File: src/rtl/regfile_wb_ctrl.sv
// Register-file write-back controller.
// Two result sources (A: ALU, B: load unit) compete for a single write-back
// path. Accepted results go into a small FIFO that drains one entry per cycle
// into a registered register-file write port. A per-register busy scoreboard
// tracks destinations reserved at issue until their write-back happens.
module regfile_wb_ctrl #(
    parameter int DEPTH  = 4,
    parameter int DATA_W = 32
) (
    input  logic                     clk,
    input  logic                     reset,
    // Source A (ALU)
    input  logic                     a_valid,
    output logic                     a_ready,
    input  logic [1:0]               a_addr,
    input  logic [DATA_W-1:0]        a_data,
    // Source B (load unit)
    input  logic                     b_valid,
    output logic                     b_ready,
    input  logic [1:0]               b_addr,
    input  logic [DATA_W-1:0]        b_data,
    // Destination reservation from issue
    input  logic                     claim_valid,
    input  logic [1:0]               claim_addr,
    output logic [3:0]               busy,
    // Register-file write port
    output logic                     rf_we,
    output logic [1:0]               rf_waddr,
    output logic [DATA_W-1:0]        rf_wdata,
    output logic [$clog2(DEPTH):0]   fifo_count
);

    localparam int PTR_W = $clog2(DEPTH);
    localparam int CNT_W = PTR_W + 1;

    // FIFO storage and bookkeeping
    logic [DATA_W-1:0] r_mem_data [DEPTH];
    logic [1:0]        r_mem_addr [DEPTH];
    logic [PTR_W-1:0]  r_wr_ptr;
    logic [PTR_W-1:0]  r_rd_ptr;
    logic [CNT_W-1:0]  r_count;

    // Round-robin pointer: 0 means A is preferred, 1 means B is preferred
    logic              r_prio_b;

    // Registered write port and busy scoreboard
    logic              r_rf_we;
    logic [1:0]        r_rf_waddr;
    logic [DATA_W-1:0] r_rf_wdata;
    logic [3:0]        r_busy;

    logic              w_grant_a;
    logic              w_grant_b;
    logic              w_not_full;
    logic              w_a_hs;
    logic              w_b_hs;
    logic              w_push;
    logic              w_pop;
    logic [1:0]        w_push_addr;
    logic [DATA_W-1:0] w_push_data;
    logic [CNT_W-1:0]  w_count_nxt;
    logic [3:0]        w_busy_nxt;

    // Arbitration: single requester wins outright, contention follows the pointer
    always_comb begin
        w_grant_a = a_valid & (~b_valid | ~r_prio_b);
        w_grant_b = b_valid & (~a_valid |  r_prio_b);
    end

    // Readiness depends only on grant and current occupancy, never on the pop;
    // reset forces both low immediately
    always_comb begin
        w_not_full = (r_count != CNT_W'(DEPTH));
        a_ready    = w_grant_a & w_not_full & ~reset;
        b_ready    = w_grant_b & w_not_full & ~reset;
        w_a_hs     = a_valid & a_ready;
        w_b_hs     = b_valid & b_ready;
        w_push     = w_a_hs | w_b_hs;
        w_pop      = (r_count != '0);
    end

    // Select the payload of whichever source completed its handshake
    always_comb begin
        w_push_addr = a_addr;
        w_push_data = a_data;
        if (w_b_hs) begin
            w_push_addr = b_addr;
            w_push_data = b_data;
        end
    end

    // Occupancy update: simultaneous push and pop cancel out
    always_comb begin
        w_count_nxt = r_count;
        case ({w_push, w_pop})
            2'b10:   w_count_nxt = r_count + CNT_W'(1);
            2'b01:   w_count_nxt = r_count - CNT_W'(1);
            default: w_count_nxt = r_count;
        endcase
    end

    // FIFO payload storage; only written on an accepted push
    always_ff @(posedge clk) begin
        if (w_push) begin
            r_mem_data[r_wr_ptr] <= w_push_data;
            r_mem_addr[r_wr_ptr] <= w_push_addr;
        end
    end

    // FIFO pointers and count; pointers wrap naturally since DEPTH is a power of 2
    always_ff @(posedge clk or posedge reset) begin
        if (reset) begin
            r_wr_ptr <= '0;
            r_rd_ptr <= '0;
            r_count  <= '0;
        end else begin
            if (w_push) r_wr_ptr <= r_wr_ptr + PTR_W'(1);
            if (w_pop)  r_rd_ptr <= r_rd_ptr + PTR_W'(1);
            r_count <= w_count_nxt;
        end
    end

    // Round-robin pointer moves past the winner only when both sources contended
    // and the grant actually completed
    always_ff @(posedge clk or posedge reset) begin
        if (reset) begin
            r_prio_b <= 1'b0;
        end else if (a_valid && b_valid && w_push) begin
            r_prio_b <= ~r_prio_b;
        end
    end

    // Drain the FIFO head into the write port; register 0 entries are consumed silently
    always_ff @(posedge clk or posedge reset) begin
        if (reset) begin
            r_rf_we    <= 1'b0;
            r_rf_waddr <= '0;
            r_rf_wdata <= '0;
        end else if (w_pop) begin
            r_rf_we    <= (r_mem_addr[r_rd_ptr] != 2'd0);
            r_rf_waddr <= r_mem_addr[r_rd_ptr];
            r_rf_wdata <= r_mem_data[r_rd_ptr];
        end else begin
            r_rf_we    <= 1'b0;
        end
    end

    // Busy scoreboard next state: clear on completed write, set on claim (set wins)
    always_comb begin
        w_busy_nxt = r_busy;
        for (int r = 1; r < 4; r++) begin
            if (r_rf_we && (r_rf_waddr == 2'(r))) w_busy_nxt[r] = 1'b0;
            if (claim_valid && (claim_addr == 2'(r))) w_busy_nxt[r] = 1'b1;
        end
        w_busy_nxt[0] = 1'b0;
    end

    // Busy scoreboard register
    always_ff @(posedge clk or posedge reset) begin
        if (reset) begin
            r_busy <= '0;
        end else begin
            r_busy <= w_busy_nxt;
        end
    end

    assign busy       = r_busy;
    assign rf_we      = r_rf_we;
    assign rf_waddr   = r_rf_waddr;
    assign rf_wdata   = r_rf_wdata;
    assign fifo_count = r_count;

endmodule

File: config.mk
export PLATFORM = asap7
export DESIGN_NAME = regfile_wb_ctrl
export DESIGN_NICKNAME = d
export VERILOG_FILES = /design/src/rtl/regfile_wb_ctrl.sv
export SDC_FILE = /design/constraint.sdc
export NUM_CORES = 1
export LEC_CHECK = 0
export ABC_AREA = 1
export BUFFER_PORTS_ARGS = -buffer_cell BUFx2_ASAP7_75t_R
export CAP_MARGIN = 10
export CORE_ASPECT_RATIO = 1.1
export CORE_UTILIZATION = 45
export CORNER = BC
export CTS_BUF_LIST = BUFx8_ASAP7_75t_R BUFx16f_ASAP7_75t_R
export DETAILED_ROUTE_END_ITERATION = 6
export GPL_TIMING_DRIVEN = 0
export PLACE_DENSITY = 0.65
export SLEW_MARGIN = 0
export SYNTH_ARGS = -nofsm -noshare
export SYNTH_HDL_FRONTEND = slang
export SYNTH_SLANG_ARGS = --single-unit
export TNS_END_PERCENT = 100
File: constraint.sdc
# times in ps, capacitances in fF
create_clock -name clk -period 260 [get_ports clk]
set_input_delay 26 -clock clk [delete_from_list [all_inputs] [get_ports clk]]
set_output_delay 26 -clock clk [all_outputs]
set_load 3 [all_outputs]
File: asap7_excerpts/config.mk
# From asap7/config.mk (excerpt)
# A value set with ?= is a default, which the design's own settings replace.
export DONT_USE_CELLS          = *x1p*_ASAP7* *xp*_ASAP7*
export DONT_USE_CELLS          += SDF* ICG*
export PLACE_DENSITY ?= 0.60
export MIN_ROUTING_LAYER       ?= M2
export MIN_CLK_ROUTING_LAYER   ?= M4
export MAX_ROUTING_LAYER       ?= M7
File: asap7_excerpts/tech.lef
# From asap7/lef/asap7_tech_1x_201209.lef (excerpt)
LAYER M2
  TYPE ROUTING ;
  DIRECTION HORIZONTAL ;
  WIDTH 0.018 ;
  PITCH 0.045 0.036 ;
END M2
LAYER M3
  TYPE ROUTING ;
  DIRECTION VERTICAL ;
  PITCH 0.036 ;
  WIDTH 0.018 ;
END M3
LAYER M4
  TYPE ROUTING ;
  DIRECTION HORIZONTAL ;
  PITCH 0.048 ;
  WIDTH 0.024 ;
END M4
LAYER M5
  TYPE ROUTING ;
  DIRECTION VERTICAL ;
  PITCH 0.048 ;
  WIDTH 0.024 ;
END M5
LAYER M6
  TYPE ROUTING ;
  DIRECTION HORIZONTAL ;
  PITCH 0.064 ;
  WIDTH 0.032 ;
END M6
LAYER M7
  TYPE ROUTING ;
  DIRECTION VERTICAL ;
  PITCH 0.064 ;
  WIDTH 0.032 ;
  TYPE ROUTING ;
  DIRECTION VERTICAL ;
END M7
# From asap7/lef/asap7sc7p5t_28_R_1x_220121a.lef (excerpt)
SITE asap7sc7p5t
  CLASS CORE ;
  SIZE 0.054 BY 0.270 ;
END asap7sc7p5t
File: asap7_excerpts/setRC.tcl
# From asap7/setRC.tcl (excerpt)
# Resistance in kohm and capacitance in fF, per um of wire. Final timing uses extracted values instead.
set_layer_rc -layer M2 -resistance 4.62311E-02 -capacitance 1.84542E-01
set_layer_rc -layer M3 -resistance 3.63251E-02 -capacitance 1.53955E-01
set_layer_rc -layer M4 -resistance 2.03083E-02 -capacitance 1.89434E-01
set_layer_rc -layer M5 -resistance 1.93005E-02 -capacitance 1.71593E-01
set_layer_rc -layer M6 -resistance 1.18619E-02 -capacitance 1.76146E-01
set_layer_rc -layer M7 -resistance 1.25311E-02 -capacitance 1.47030E-01
set_wire_rc -signal -resistance 3.23151E-02 -capacitance 1.73323E-01
set_wire_rc -clock -resistance 5.13971E-02 -capacitance 1.44549E-01
File: asap7_excerpts/cells.lib
/* An excerpt, not the whole library; the values are those that the flow read. Cells: for some kinds
   of gate, the type with the most total area after synthesis of run 1. It also covers part of the
   worst setup path after layout of run 1. Delay tables are given for some arcs of that path. Where
   several tables fit an arc's edges, the slowest sets its delay; tables that set no delay on this
   path are left out. All files have the units and conditions of the first. Everything else is left
   out. */
/* asap7/lib/NLDM/asap7sc7p5t_AO_RVT_FF_nldm_211120.lib.gz */
library (asap7sc7p5t_AO_RVT_FF_nldm_211120) {
  delay_model : table_lookup;
  capacitive_load_unit (1,ff);
  leakage_power_unit : "1pW";
  time_unit : "1ps";
  voltage_unit : "1V";
  nom_temperature : 0;
  nom_voltage : 0.77;
  operating_conditions (PVT_0P77V_0C) {
    process : 1;
    temperature : 0;
    voltage : 0.77;
  }
  cell (AOI21x1_ASAP7_75t_R) {
    area : 0.11664;
    leakage_power () {
      value : 80.7926;
    }
    pin (Y) {
      direction : output;
      function : "(!A1 * !B) + (!A2 * !B)";
    }
    pin (A1) {
      direction : input;
      capacitance : 1.23979;
    }
    pin (A2) {
      direction : input;
      capacitance : 1.08977;
    }
    pin (B) {
      direction : input;
      capacitance : 1.24162;
    }
  }
}
/* asap7/lib/NLDM/asap7sc7p5t_INVBUF_RVT_FF_nldm_220122.lib.gz */
library (asap7sc7p5t_INVBUF_RVT_FF_nldm_211120) {
  lu_table_template (delay_template_7x7_x1) {
    variable_1 : input_net_transition;
    variable_2 : total_output_net_capacitance;
  }
  cell (BUFx6f_ASAP7_75t_R) {
    area : 0.1458;
    pin (Y) {
      direction : output;
      function : "A";
      timing () {
        related_pin : "A";
        timing_sense : positive_unate;
        timing_type : combinational;
        cell_rise (delay_template_7x7_x1) {
          index_1 ("5, 10, 20, 40, 80, 160, 320");
          index_2 ("2.88, 5.76, 11.52, 23.04, 46.08, 92.16, 184.32");
          values ( \
            "11.1796, 12.8783, 15.8158, 21.211, 31.6714, 52.4367, 93.878", \
            "12.7552, 14.4453, 17.3573, 22.7503, 33.1754, 54.0266, 95.4381", \
            "15.2904, 17.0001, 19.9247, 25.3504, 35.7968, 56.5456, 97.9057", \
            "18.7636, 20.5212, 23.5191, 28.9429, 39.4394, 60.216, 101.649", \
            "23.2679, 25.1298, 28.2278, 33.6601, 44.03, 64.9119, 106.453", \
            "28.7549, 30.8306, 34.1025, 39.6278, 50.11, 70.8639, 112.367", \
            "34.8474, 37.2272, 40.9109, 46.8083, 57.3144, 77.7961, 119.399" \
          );
        }
      }
    }
    pin (A) {
      direction : input;
      capacitance : 1.33316;
    }
  }
  cell (INVx1_ASAP7_75t_R) {
    area : 0.04374;
    leakage_power () {
      value : 32.6162;
    }
    pin (Y) {
      direction : output;
      function : "!A";
    }
    pin (A) {
      direction : input;
      capacitance : 0.683716;
    }
  }
}
/* asap7/lib/NLDM/asap7sc7p5t_OA_RVT_FF_nldm_211120.lib.gz */
library (asap7sc7p5t_OA_RVT_FF_nldm_211120) {
  lu_table_template (delay_template_7x7_x1) {
    variable_1 : input_net_transition;
    variable_2 : total_output_net_capacitance;
  }
  cell (OAI21x1_ASAP7_75t_R) {
    area : 0.11664;
    leakage_power () {
      value : 91.5746;
    }
    pin (Y) {
      direction : output;
      function : "(!A1 * !A2) + (!B)";
      timing () {
        related_pin : "B";
        timing_sense : negative_unate;
        timing_type : combinational;
        when : "(!A1 * A2)";
        cell_fall (delay_template_7x7_x1) {
          index_1 ("5, 10, 20, 40, 80, 160, 320");
          index_2 ("0.72, 1.44, 2.88, 5.76, 11.52, 23.04, 46.08");
          values ( \
            "6.41503, 7.94793, 10.8912, 16.7177, 28.2227, 51.147, 97.0031", \
            "7.78411, 9.36725, 12.2977, 18.1639, 29.6751, 52.5956, 98.4508", \
            "9.66994, 11.7389, 15.2334, 21.1872, 32.652, 55.5896, 101.466", \
            "12.1052, 14.8063, 19.3571, 26.8192, 38.8282, 61.7045, 107.501", \
            "15.1958, 18.5703, 24.6103, 34.2527, 49.8587, 74.4561, 119.809", \
            "19.0765, 23.6156, 31.3625, 44.044, 64.2325, 95.8091, 145.462", \
            "23.9002, 29.6323, 39.6863, 56.1053, 82.5741, 124.173, 187.561" \
          );
        }
      }
    }
    pin (A1) {
      direction : input;
      capacitance : 1.23921;
    }
    pin (A2) {
      direction : input;
      capacitance : 1.07892;
    }
    pin (B) {
      direction : input;
      capacitance : 1.37889;
    }
  }
}
/* asap7/lib/NLDM/asap7sc7p5t_SIMPLE_RVT_FF_nldm_211120.lib.gz */
library (asap7sc7p5t_SIMPLE_RVT_FF_nldm_250407) {
  lu_table_template (delay_template_7x7) {
    variable_1 : input_net_transition;
    variable_2 : total_output_net_capacitance;
  }
  cell (NOR2x1_ASAP7_75t_R) {
    area : 0.08748;
    cell_leakage_power : 45.8729;
    leakage_power () {
      value : 45.8729;
    }
    pin (Y) {
      direction : output;
      function : "(!A * !B)";
    }
    pin (A) {
      direction : input;
      capacitance : 1.08944;
    }
    pin (B) {
      direction : input;
      capacitance : 1.10419;
    }
  }
  cell (NOR2x2_ASAP7_75t_R) {
    area : 0.1458;
    pin (Y) {
      direction : output;
      function : "(!A * !B)";
      timing () {
        related_pin : "B";
        timing_sense : negative_unate;
        timing_type : combinational;
        cell_rise (delay_template_7x7) {
          index_1 ("5, 10, 20, 40, 80, 160, 320");
          index_2 ("1.44, 2.88, 5.76, 11.52, 23.04, 46.08, 92.16");
          values ( \
            "6.09016, 8.06951, 11.8775, 19.3542, 34.1921, 63.8194, 123.039", \
            "7.48035, 9.57951, 13.4041, 20.9057, 35.7729, 65.4195, 124.63", \
            "9.25752, 12.0381, 16.54, 24.08, 38.9748, 68.6449, 127.871", \
            "11.6423, 15.2468, 21.14, 30.3126, 45.4381, 75.0007, 134.34", \
            "14.76, 19.5049, 27.2185, 39.2934, 57.8292, 88.1072, 147.358", \
            "18.9692, 25.131, 35.1373, 51.0353, 75.4672, 112.901, 173.518", \
            "24.5708, 32.5985, 45.5831, 66.4232, 98.5469, 147.987, 223.113" \
          );
        }
      }
    }
    pin (A) {
      direction : input;
      capacitance : 2.10831;
    }
    pin (B) {
      direction : input;
      capacitance : 2.22658;
    }
  }
}
/* asap7/lib/NLDM/asap7sc7p5t_SEQ_RVT_FF_nldm_220123.lib */
library (asap7sc7p5t_SEQ_RVT_FF_nldm_220123) {
  cell (DFFHQNx1_ASAP7_75t_R) {
    area : 0.2916;
    leakage_power () {
      value : 150.698;
    }
    pin (QN) {
      direction : output;
      function : "IQN";
    }
    pin (CLK) {
      direction : input;
      capacitance : 0.52201;
    }
    pin (D) {
      direction : input;
      capacitance : 0.62135;
    }
    ff (IQN,IQNN) {
      clocked_on : "CLK";
      next_state : "!D";
    }
  }
}
Word level (Yosys, flattened, before mapping)
Memory sizes are Yosys's and may differ from the RTL's. A register that Yosys moved wholly into a read port is not among the register bits.
Cells that the tools add are included.

word-level totals
  bits in registers = 14
  memory bits (writable) = 136
  bits of input ports = 75
  output and inout bits = 44
  word-level logic and storage cells = 65
  memories = 2

operators by class
  add/sub/neg operators = 4
  eq/ne operators = 9
  mux-type cells = 12
  bitwise operators = 15
  reduce and logical (&&, ||, !) cells = 14

memory list
  memory      words  width  read ports  clocked after memory_dff  write ports  RTL line  source
  r_mem_data  4      32     1           1                         1            37        logic [DATA_W-1:0] r_mem_data [DEPTH];
  r_mem_addr  4      2      1           0                         1            38        logic [1:0] r_mem_addr [DEPTH];

operators by type and width
  kind                                                                 count
  32-bit 2-to-1 mux                                                    1
  2-bit == test (second input constant)                                5
  2-bit nonzero test                                                   5
  1-bit 2-to-1 mux                                                     9
  1-bit AND                                                            8
  1-bit logical AND                                                    8
  2-bit by 1-bit == test with 1-bit output (second input constant)     3
  3-bit case mux with 2 select lines                                   1
  2-bit by 1-bit adder with 2-bit output (second input constant)       2
  1-bit inverter                                                       4
  3-bit by 1-bit adder with 3-bit output (second input constant)       1
  3-bit inequality test (second input constant)                        1
  1-bit bitwise OR                                                     3
  3-bit nonzero test                                                   1
  3-bit by 1-bit subtractor with 3-bit output (second input constant)  1
  2-bit 2-to-1 mux                                                     1

Longest topological paths before layout
Gate-level depths: netlist of run 1.

  word-level depth = 9
  depth in mapped cells = 9

Worst setup path before layout of run 1
No wires, ideal clock.

  kind = in2reg
  start = input reset
  end = memory r_mem_addr[0][0]
  arrival = 223.2 ps
  path slack = 21.8 ps
  cell stages on the path = 8
  buffers on the path = 2
  path through = INVx2 > NAND2x1 > NOR2x1 > OAI21x1 > NOR2x2 > BUFx3 > BUFx4f > AOI21x1

on the way
  longest elaborated chain between the ends = 6

RTL lines
  item                                    RTL line  source
  start, declared                         11        input logic reset,
  1-bit inverter (*)                      74, 75
  1-bit AND (on tied branches)            74, 75
  1-bit AND (on tied branches)            76, 77
  1-bit bitwise OR                        78        w_push = w_a_hs | w_b_hs;
  1-bit 2-to-1 mux                        104       if (w_push) begin
  1-bit 2-to-1 mux (implied by the code)  106       r_mem_addr[r_wr_ptr] <= w_push_addr;
  end, declared                           38

Every way passes the cells marked *; elsewhere a longest branch is shown, timed or not.

Worst setup path in the final report of run 1
  start = register r_count[1], in the netlist fifo_count[1]
  end = memory r_mem_data[1][30]

on the way
  longest elaborated chain between the ends = 7

RTL lines
  item                                       RTL line  source
  start, declared                            41        logic [CNT_W-1:0] r_count;
  start signal, assigned                     119       r_count <= w_count_nxt;
  3-bit inequality test (*)                  73        w_not_full = (r_count != CNT_W'(DEPTH));
  1-bit AND (on tied branches) (2 in a row)  74, 75
  1-bit AND (on tied branches)               76, 77
  1-bit bitwise OR                           78
  1-bit 2-to-1 mux                           104
  1-bit 2-to-1 mux (implied by the code)     105       r_mem_data[r_wr_ptr] <= w_push_data;
  end, declared                              37

Marked as above.

Cells and area after synthesis of run 1, for the excerpt's cell types
cells by type
  cell                           count  total area (µm²)
  DFFHQNx1                       136    39.658
  NOR2x1                         248    21.695
  AOI21x1                        138    16.096
  INVx1                          222    9.710
  OAI21x1                        37     4.316
  NOR2x2                         4      0.583
  BUFx6f                         2      0.292
  types not in the excerpt (20)  354    46.802
  total                          1141   139.152

Cell delays on the worst setup path of the routed design of run 1
Extracted parasitics: loads include the wires, and delays are computed at the effective capacitance, not at the whole load.

launch
  kind = reg2reg
  clock arrival at the launching flip-flop = 58.5 ps

arcs
  cell         pins       transitions   input wire delay (ps)  slew at the input (ps)  load (fF)  cell delay (ps)
  DFFASRHQNx1  CLK to QN  rise to fall  0.0                    10.7                    4.28       52.8
  NAND2x2      B to Y     fall to rise  0.8                    35.8                    5.54       21.0
  NOR2x2       B to Y     rise to fall  0.5                    26.9                    5.50       16.6
  INVx1        A to Y     fall to rise  0.5                    22.3                    1.42       11.8
  OAI21x1      B to Y     rise to fall  0.1                    14.3                    14.72      34.0
  NOR2x2       B to Y     fall to rise  6.4                    77.5                    5.19       24.8
  BUFx6f       A to Y     rise to rise  1.4                    35.0                    13.16      22.3
  BUFx6f       A to Y     rise to rise  3.2                    20.6                    14.29      20.2
  AOI21x1      A2 to Y    rise to fall  3.3                    21.5                    1.17       9.5
  NOR2x1       A to Y     fall to rise  0.1                    15.2                    0.68       8.8

at the end point
  arrival = 296.7 ps
  required time = 309.2 ps
  path slack = 12.5 ps

==> flow_summary_export.csv, run 1 <==
group,metric,value,unit
cts,cts_max_level,4,
setup_path,crit_fanout,10,
routing,drt_first_pass_iters,4,
setup_path,crit_slowest_cell,"DFFASRHQNx1",
sta,slew_headroom,0.4490,
placement,gp_congestion,0.5705,
sta,finalHoldViolations,0,
sta,finalSetupViolCount,0,
routing,drtIter0Drc,148,
setup_path,reg2reg_to,"r_mem_data[1][30]$_DFFE_PP_",
setup_path,critPathLaunch,"fifo_count[1]$_DFFE_PP0P_",
cts,cts_buffers,17,
routing,drc,0,
grt,top_usage_layer,"M2",
grt,grt_pass1_vias,9384,
sta,worst_pin_slew,176.3,ps
routing,viasPerCell,6.373,
synthesis,async_reset_ff_frac,0.2527,
run,maxCapViolCount,0,
sta,fin_crit,247.5,ps
setup_path,path_class,"flip-flop to flip-flop",
routing,drtAntennaViolNets,0,
floorplanning,fp.dieArea,383.6,µm²
setup_path,crit_required,309,ps
status,outcome,"finished clean",
cts,cts_sinks,182,
pwr,p_per_area,40370,mW/mm²
sta,skew,5.986,ps
synthesis,yosysWarnings,1,
finish,area_growth_syn_to_layout,20.76,%
setup_path,cp_cell_sequence,"NAND2x2, NOR2x2, INVx1, OAI21x1, NOR2x2, BUFx6f, BUFx6f, AOI21x1, NOR2x1",
sta,timing.fmax,4041,MHz
finish,final_cells,1561,
setup_path,r2r_slack,13,ps
finish,final_common_cell,"BUFx2",
grt,grt_pass1_wl,4797,µm
setup_path,worstReg2RegStart,"fifo_count[1]$_DFFE_PP0P_",
setup_path,start_kind,"flip-flop",
setup_path,cp-end-kind,"flip-flop",
floorplanning,die_w,18.77,µm
grt,grt_usage,0.1014,
synthesis,synth_area,139.2,µm²
grt,grt_max_degree,49,
placement,place_hpwl,2132,µm
worst_hold_path,hold_class,"primary input to flip-flop",
cts,clk_latency,60,ps
worst_hold_path,min_from,"b_data[20]",
routing,wire_per_inst,1.980,µm
placement,portBuffers,117,
cts,cts_buffer_depth,2,
grt,grt-ovfl-total,0,
sta,grt_setup_unrepaired,"no",
finish,layout.core_utilization,0.5467,
pwr,irDropWorstVdd,13.37,mV
placement,place_ws,-41.34,ps
floorplanning,io_pins,119,
sta,drv_slew,0,
cts,cts-root-buf,"BUFx8",
floorplanning,initial_core_util,0.4528,
grt,grtUsagem4,0.02481,
sta,finalWorstSetupSlack,12.53,ps
synthesis,ys_seq_area_frac,0.4103,
finish,final_nets,1487,
synthesis,synth-main-ff-cell,"DFFHQNx1",
setup_path,r2r_cells,9,
floorplanning,design.core.area,307.3,µm²
synthesis,avgSynthCellArea,0.1220,µm²
floorplanning,die_h,20.44,µm
finish,drive_gt1_frac,0.2772,
cts,cts_tree,"built",
setup_path,endpoint,"r_mem_data[1][30]$_DFFE_PP_",
grt,grt_use_m2,0.2320,
setup_path,cpLargestDelayFamily,"simple AND/OR/NAND/NOR gates",
sta,whs,0.5498,ps
finish,antennaDiodeCount,0,
pwr,p_leak,86.38,nW
synthesis,synth_cell_type_count,27,
routing,totalWireLength,3091,µm
setup_path,worst_path_largest_cell_delay,53,ps
synthesis,synth_seq_cells,182,
floorplanning,rows,68,
sta,min_period_over_period,0.9518,
cts,clk_pin_slew,12,ps
placement,place_inst,1439,
finish,final_cell_mix,"262 x BUFx2, 247 x NOR2x1, 222 x INVx1, 138 x AOI21x1, 136 x DFFHQNx1",
setup_path,worstPathArrival,297,ps
setup_path,crit_cells,9,
grt,use_m3,0.2147,
synthesis,synth_cells,1141,
setup_path,critPathBufInv,3,
routing,num_vias,9949,
[metal layers]
layer  part of all wire  up-vias  wire length [µm]
M1                    -     4025                 -
M2                 0.39     5367              1217
M3                 0.51      477              1561
M4                0.077       80               238
M5                0.024        0                74
M6                    0        0                 0
M7                    0        -                 0
[repair_timing]
item | in CTS | in global routing
setup buffers | 0 | 1
gates cloned | 0 | 0
endpoints found under the setup margin | 1 | 1
hold buffers | 88 | 1
endpoints found under the hold margin | 121 | 2
gates resized for setup | 1 | 2
[worst min-delay path, delay by kind of cell]
family	cells	cell delay (ps)
AO/OA/AOI/OAI	2	15
AND/OR/NAND/NOR	1	8
buffers and inverters	2	21
[synthesized netlist by cell type (all sizes together) (2+ instances only)]
master | number | area, µm²
DFFASRHQN | 46 | 17.44
AO21 | 69 | 6.036
OA21 | 36 | 3.674
OAI21 | 37 | 4.316
NAND3 | 2 | 0.3208
INV | 224 | 9.827
AOI21 | 138 | 16.10
OR3 | 3 | 0.2624
NOR2 | 252 | 22.28
AO32 | 3 | 0.3499
AO221 | 32 | 4.666
AND2 | 34 | 2.974
NAND2 | 48 | 4.257
BUF | 70 | 5.482
XOR2 | 7 | 1.123
DFFHQN | 136 | 39.66
[through the flow]
| step | total power [mW] | instance area [µm²] | setup TNS, ps |
|---|---|---|---|
| 6_report | 6.783 | 168.0 | 0 |
| 4_1_cts | 6.798 | 167.8 | 0 |
| 2_1_floorplan | 5.088 | 141.1 | 0 |
| 3_5_place_dp | 5.615 | 153.6 | -4557 |
| 5_1_grt | 7.016 | 168.0 | 0 |
| 3_3_place_gp | 5.587 | 153.6 | -4636 |
[flip-flops by register name (all words and copies together) (netlist names)]
signal	flops
r_mem_data	128
rf_wdata	32
r_mem_addr	8
busy	3
fifo_count	3
r_rd_ptr	2
r_wr_ptr	2
rf_waddr	2
r_prio_b	1
rf_we	1
[layout make-up]
class	instances	area [µm²]
fill	1715	139.3
timing repair buffer	207	15.10
tie	47	2.056
clock inverter	14	2.260
buffer	70	5.526
multi-input combinational	663	66.72
clock buffer	18	5.482
inverter	224	9.827
tap	136	3.966
sequential	182	57.10
[how the worst min path moves through the flow]
stage / slack [ps] / depth (start not counted) / endpoint
after floorplan: 31 / 1 / busy[1]$_DFFE_PP0P_
after global placement: 44 / 1 / rf_waddr[0]$_DFFE_PP0P_
after detailed placement: 44 / 3 / r_mem_data[0][4]$_DFFE_PP_
after CTS: 0.4 / 5 / r_mem_data[0][23]$_DFFE_PP_
after global routing: 0.8 / 5 / r_mem_data[2][20]$_DFFE_PP_
final: 0.5 / 5 / r_mem_data[2][20]$_DFFE_PP_
[kinds of logic (layout without fill, tap and decap cells)]
group	Yosys count	in the layout	share of synthesized area
AOI/OAI and AO/OA	316	316	0.2536
DFF	182	182	0.4103
other	2	47	0.0006287
buffers and inverters	294	533	0.1100
and+or+nand+nor	339	339	0.2163
xor gates and xnor gates	8	8	0.009220
[power breakdown]
| part | internal (mW) | switching, mW |
|---|---|---|
| combinational | 1.42 | 1.93 |
| sequential | 2.04 | 0.254 |
| clock | 0.645 | 0.502 |
| total | 4.10 | 2.68 |
Power figures use the tool's default switching activity.
==> run 2: changes to the inputs <==
--- a/config.mk
+++ b/config.mk
@@ -5,7 +5,6 @@
 export SDC_FILE = /design/constraint.sdc
 export NUM_CORES = 1
 export LEC_CHECK = 0
-export ABC_AREA = 1
 export BUFFER_PORTS_ARGS = -buffer_cell BUFx2_ASAP7_75t_R
 export CAP_MARGIN = 10
 export CORE_ASPECT_RATIO = 1.1
@@ -14,7 +13,7 @@
 export CTS_BUF_LIST = BUFx8_ASAP7_75t_R BUFx16f_ASAP7_75t_R
 export DETAILED_ROUTE_END_ITERATION = 6
 export GPL_TIMING_DRIVEN = 0
-export PLACE_DENSITY = 0.65
+export PLACE_DENSITY = 0.64
 export SLEW_MARGIN = 0
 export SYNTH_ARGS = -nofsm -noshare
 export SYNTH_HDL_FRONTEND = slang
==> flow_summary_export.csv, run 2 <==
group,metric,value,unit
pwr,sequentialPowerShare,0.340,
floorplanning,die_w,19.25,µm
cts,clk_latency,62,ps
synthesis,avgSynthCellArea,0.1419,µm²
cts,clk_pin_slew,13,ps
pwr,intPower,4.440,mW
sta,finalHoldViolations,0,
cts,cts_tree,"built",
pwr,clkPwrFrac,0.166,
floorplanning,rows,69,
pwr,power.total,6.728,mW
finish,antennaDiodeCount,0,
worst_hold_path,min_from,"b_data[10]",
synthesis,synth_area,147.2,µm²
placement,place_ws,-22.25,ps
run,maxCapViolCount,0,
worst_hold_path,holdPathStages,3,
worst_hold_path,hold_end,"r_mem_data[1][10]$_DFFE_PP_",
sta,finalSetupViolCount,0,
sta,min_period_over_period,0.9706,
synthesis,synth_cells,1038,
cts,cts_buffer_depth,2,
sta,finalWorstSetupSlack,7.649,ps
setup_path,start_kind,"flip-flop",
floorplanning,design.core.area,319.9,µm²
synthesis,synth-main-ff-cell,"DFFHQNx1",
finish,final_cell_mix,"260 x BUFx2, 185 x INVx1, 147 x AO21x1, 136 x OA31x2, 136 x DFFHQNx1",
grt,grt_usage,0.1152,
cts,cts_max_level,4,
synthesis,synth_seq_cells,182,
sta,slew_headroom,0.4636,
grt,grt_max_degree,49,
floorplanning,initial_core_util,0.4603,
routing,totalWireLength,3821,µm
synthesis,ys_seq_area_frac,0.3878,
finish,drive_gt1_frac,0.4394,
sta,timing.fmax,3963,MHz
routing,num_vias,10900,
pwr,p_switching,2.288,mW
synthesis,yosysTopAreaCellShare,0.2693,
routing,drtAntennaViolNets,0,
synthesis,yosysWarnings,1,
routing,drtIter0Drc,181,
routing,drc,0,
setup_path,r2r_cells,7,
pwr,combinationalPowerShare,0.494,
floorplanning,io_pins,119,
setup_path,crit_fanout,19,
synthesis,ys_top_cells_by_area,"DFFHQNx1 27%, OA31x2 20%, DFFASRHQNx1 12%",
finish,layout.core_utilization,0.5473,
setup_path,worstPathArrival,226,ps
finish,fin_area,175.1,µm²
synthesis,async_reset_ff_frac,0.2527,
setup_path,reg2reg_to,"r_mem_data[1][26]$_DFFE_PP_",
sta,grt_setup_unrepaired,"no",
placement,post_dp_cell_area,161.8,µm²
synthesis,synth_cell_type_count,27,
pwr,swShare,0.3400,
pwr,irDropWorstVdd,12.15,mV
routing,drt_first_pass_iters,4,
synthesis,synthTopCellsByCount,"184 x INVx1, 147 x AO21x1, 136 x DFFHQNx1, 136 x OA31x2, 68 x NAND2x1",
placement,portBuffers,117,
routing,viasPerCell,7.479,
finish,top_register,"r_mem_data",
cts,cts_buffers,17,
sta,drv_slew,0,
grt,grt-ovfl-total,0,
finish,largest_register_ffs,128,
cts,cts_sinks,182,
floorplanning,fp.dieArea,403.6,µm²
setup_path,r2r_slack,23,ps
sta,skew,6.305,ps
pwr,p_leak,88.68,nW
setup_path,path_class,"flip-flop to output port",
sta,worst_pin_slew,171.7,ps
routing,wire_per_inst,2.621,µm
synthesis,synth_area_leader_cell,"DFFHQNx1",
sta,fin_crit,252.4,ps
grt,grt_pass1_vias,10020,
finish,final_nets,1382,
cts,cts-root-buf,"BUFx8",
finish,final_common_cell,"BUFx2",
synthesis,synth.most_common_cell,"INVx1",
worst_hold_path,hold_class,"primary input to flip-flop",
grt,grt_pass1_wl,5585,µm
setup_path,crit_required,234,ps
placement,gp_congestion,0.5891,
placement,place_hpwl,2631,µm
setup_path,cp-end-kind,"output port",
setup_path,worstReg2RegStart,"fifo_count[0]$_DFFE_PP0P_",
sta,finalSetupTns,0,ps
cts,cts_resized,0,
status,outcome,"finished clean",
finish,area_growth_syn_to_layout,18.91,%
pwr,p_per_area,38420,mW/mm²
floorplanning,die_h,20.97,µm
## run 2: kinds of logic after synthesis
group,count (synthesis),share of synthesized area
flip-flops,182,0.3878
AO/OA/AOI/OAI,433,0.4068
other,2,0.0005941
buffers and inverters,269,0.1101
XOR/XNOR,5,0.005446
AND/OR/NAND/NOR,147,0.08932
## run 2: timing repair
| action | CTS | global route |
|---|---|---|
| setup buffers | 0 | 1 |
| hold buffers | 87 | 1 |
| hold endpoints to repair | 140 | 1 |
| endpoints found under the setup margin | 2 | 1 |
## run 2: final cells by class
cell class                 count  area, µm²
fill                        1641      144.8
tap                          138      4.024
inverter                     185      8.106
clock inverter                14      1.414
buffer                        83      8.034
multi-input combinational    585      73.85
sequential                   182      57.10
tie                           47      2.056
timing repair buffer         206      15.03
clock buffer                  18      5.482
## run 2: stage by stage
stage / instances / hold slack [ps]
finish: 1458 / 1.843
global route: 1458 / 0.3779
CTS: 1456 / 0.1396
detailed placement: 1338 / 38.49
global placement: 1338 / 38.06
floorplan: 1083 / 30.54
## run 2: worst max-delay path by stage
stage	from	end	slack, ps
after floorplan	reset	r_mem_data[3][10]$_DFFE_PP_	36
after detailed placement	reset	r_mem_data[3][11]$_DFFE_PP_	-22
final	fifo_count[1]$_DFFE_PP0P_	a_ready	8
after CTS	fifo_count[2]$_DFFE_PP0P_	a_ready	4
after global placement	reset	r_mem_data[3][11]$_DFFE_PP_	-22
after global routing	fifo_count[1]$_DFFE_PP0P_	a_ready	1
## run 2: worst max-delay path: stages, from the launching register on
cell and delay, ps:
DFFASRHQNx1 51, NAND2x1 14, OA21x2 20, BUFx3 26
OA211x2 36, BUFx2 17
## run 2: routing by layer
layer / vias to the layer above / global-route usage / part of all wire / wire length, µm
M7: - / 0 / 0 / 0
M6: 0 / 0 / 0 / 0
M5: 0 / 0.02216 / 0.020 / 78
M4: 84 / 0.02575 / 0.094 / 360
M3: 614 / 0.2435 / 0.50 / 1898
M2: 6132 / 0.2666 / 0.39 / 1484
M1: 4074 / - / - / -
## run 2: power by group through the flow
stage	Combinational, mW	Sequential, mW	Clock, mW
floorplan	2.72	2.30	0
global placement	3.18	2.32	0
detailed placement	3.20	2.32	0
CTS	3.31	2.29	1.12
global route	3.45	2.32	1.15
finish	3.32	2.29	1.12
==> run 3: changes to the inputs <==
--- a/config.mk
+++ b/config.mk
@@ -8,12 +8,14 @@
 export BUFFER_PORTS_ARGS = -buffer_cell BUFx2_ASAP7_75t_R
 export CAP_MARGIN = 10
 export CORE_ASPECT_RATIO = 1.1
+export CORE_MARGIN = 1.5
 export CORE_UTILIZATION = 45
 export CORNER = BC
 export CTS_BUF_LIST = BUFx8_ASAP7_75t_R BUFx16f_ASAP7_75t_R
 export DETAILED_ROUTE_END_ITERATION = 6
 export GPL_TIMING_DRIVEN = 0
 export PLACE_DENSITY = 0.64
+export RECOVER_POWER = 50
 export SLEW_MARGIN = 0
 export SYNTH_ARGS = -nofsm -noshare
 export SYNTH_HDL_FRONTEND = slang
==> flow_summary_export.csv, run 3 (same netlist as run 2, synthesis figures left out) <==
group,metric,value,unit
floorplanning,io_pins,119,
placement,place_hpwl,2676,µm
cts,cts_buffers,17,
worst_hold_path,hold_class,"primary input to flip-flop",
finish,nFillCells,1697,
sta,drv_slew,0,
sta,worst_pin_slew,171.9,ps
routing,wire_per_inst,2.645,µm
setup_path,worstReg2RegStart,"fifo_count[1]$_DFFE_PP0P_",
finish,final_common_cell,"BUFx2",
setup_path,start_kind,"flip-flop",
sta,slew_headroom,0.4629,
cts,cts_resized,0,
sta,fin_crit,253.4,ps
floorplanning,fp.dieArea,444.9,µm²
setup_path,crit_fanout,19,
finish,area_growth_syn_to_layout,19.65,%
floorplanning,die_h,21.97,µm
sta,whs,1.384,ps
cts,clk_latency,63,ps
sta,finalSetupViolCount,0,
cts,clk_pin_slew,12,ps
cts,cts_tree,"built",
routing,m3_wirelength,1841,µm
pwr,p_per_area,38460,mW/mm²
grt,grt-ovfl-total,0,
finish,largest_register_ffs,128,
setup_path,worst_path_largest_cell_delay,48,ps
worst_hold_path,hold_end,"r_mem_data[2][16]$_DFFE_PP_",
cts,cts_max_level,4,
finish,final_cell_mix,"262 x BUFx2, 184 x INVx1, 147 x AO21x1, 136 x OA31x2, 136 x DFFHQNx1",
cts,cts-root-buf,"BUFx8",
worst_hold_path,holdPathStages,3,
finish,final_nets,1382,
floorplanning,rows,69,
cts,cts_buffer_depth,2,
placement,gp_congestion,0.5832,
worst_hold_path,min_from,"b_data[16]",
finish,drive_gt1_frac,0.4402,
sta,grt_setup_unrepaired,"no",
setup_path,path_class,"flip-flop to output port",
routing,totalWireLength,3856,µm
cts,cts_sinks,182,
routing,viasPerCell,7.501,
pwr,irDropWorstVdd,12.23,mV
floorplanning,design.core.area,320.9,µm²
sta,skew,7.698,ps
routing,drc,0,
setup_path,r2r_cells,6,
grt,grt_max_degree,49,
routing,wl_m4,380,µm
routing,drtIter0Drc,270,
grt,grt_usage,0.1036,
floorplanning,initial_core_util,0.4588,
run,maxCapViolCount,0,
finish,antennaDiodeCount,0,
sta,finalHoldViolations,0,
setup_path,cp-end-kind,"output port",
pwr,p_leak,88.79,nW
setup_path,cp_cell_sequence,"BUFx6f, OA21x2, BUFx3, OA211x2, BUFx2",
sta,timing.fmax,3947,MHz
cts,cts_setup_buffers,0,
setup_path,reg2reg_to,"r_mem_data[1][30]$_DFFE_PP_",
sta,min_period_over_period,0.9744,
grt,grt_pass1_vias,10100,
grt,grt_pass1_wl,5621,µm
setup_path,crit_required,234,ps
floorplanning,die_w,20.25,µm
setup_path,worstPathArrival,227,ps
routing,drtAntennaViolNets,0,
setup_path,crit_slowest_cell,"DFFASRHQNx1",
status,outcome,"finished clean",
routing,num_vias,10940,
finish,top_register,"r_mem_data",
routing,drt_first_pass_iters,4,
routing,wl_m2,1499,µm
placement,portBuffers,117,
setup_path,r2r_slack,29,ps
sta,finalSetupTns,0,ps
run 3: final cells by class:
type	count	area, µm²	area share
multi-input combinational	585	73.79	0.4189
sequential	182	57.10	0.3241
timing repair buffer	206	15.02	0.08524
inverter	185	8.106	0.04602
buffer	83	8.019	0.04552
clock buffer	19	5.657	0.03211
tap	138	4.024	0.02284
clock inverter	13	2.406	0.01366
tie	47	2.056	0.01167
run 3: report_power, final:
part           switching (mW)  internal, mW  total, mW
combinational            1.54          1.79       3.33
sequential              0.272          2.02       2.29
clock                   0.499         0.662       1.16
total                    2.31          4.47       6.78
run 3: what timing repair did:
action / CTS / global route
endpoints found under the hold margin: 137 / 0
hold buffers: 89 / 0
setup endpoints to repair: 2 / 0
run 3: through the flow:
stage,worst slack (ps),instance area [µm²],power (mW),util,cells
floorplan,35.66,149.2,5.016,-,1083
global placement,-20.77,161.8,5.498,0.5041,1338
detailed placement,-22.32,161.8,5.524,0.5041,1338
CTS,4.259,176.2,6.778,0.5492,1458
global route,0.2811,176.2,6.972,0.5490,1458
finish,6.645,176.2,6.775,0.5490,1458
run 3: worst max-delay path by stage:
| stage | startpoint | end | depth (start not counted) |
|---|---|---|---|
| after CTS | fifo_count[2]$_DFFE_PP0P_ | a_ready | 5 |
| after floorplan | reset | r_mem_data[3][10]$_DFFE_PP_ | 6 |
| final | fifo_count[2]$_DFFE_PP0P_ | a_ready | 5 |
| after global placement | reset | r_mem_data[3][7]$_DFFE_PP_ | 7 |
| after detailed placement | reset | r_mem_data[3][6]$_DFFE_PP_ | 7 |
| after global routing | fifo_count[2]$_DFFE_PP0P_ | a_ready | 5 |
run 3: critical path, delay by kind of cell (launching register included):
kind,cells,cell delay [ps]
buffers and inverters,3,64
flip-flops,1,48
AO/OA/AOI/OAI,2,54
run 3: per-layer routing:
metal / track usage / vias to the layer above / part of all wire
M6: 0 / 0 / 0
M1: - / 4074 / -
M2: 0.2431 / 6100 / 0.39
M4: 0.02101 / 113 / 0.099
M5: 0.02769 / 0 / 0.035
M7: 0 / - / 0
M3: 0.2108 / 650 / 0.48
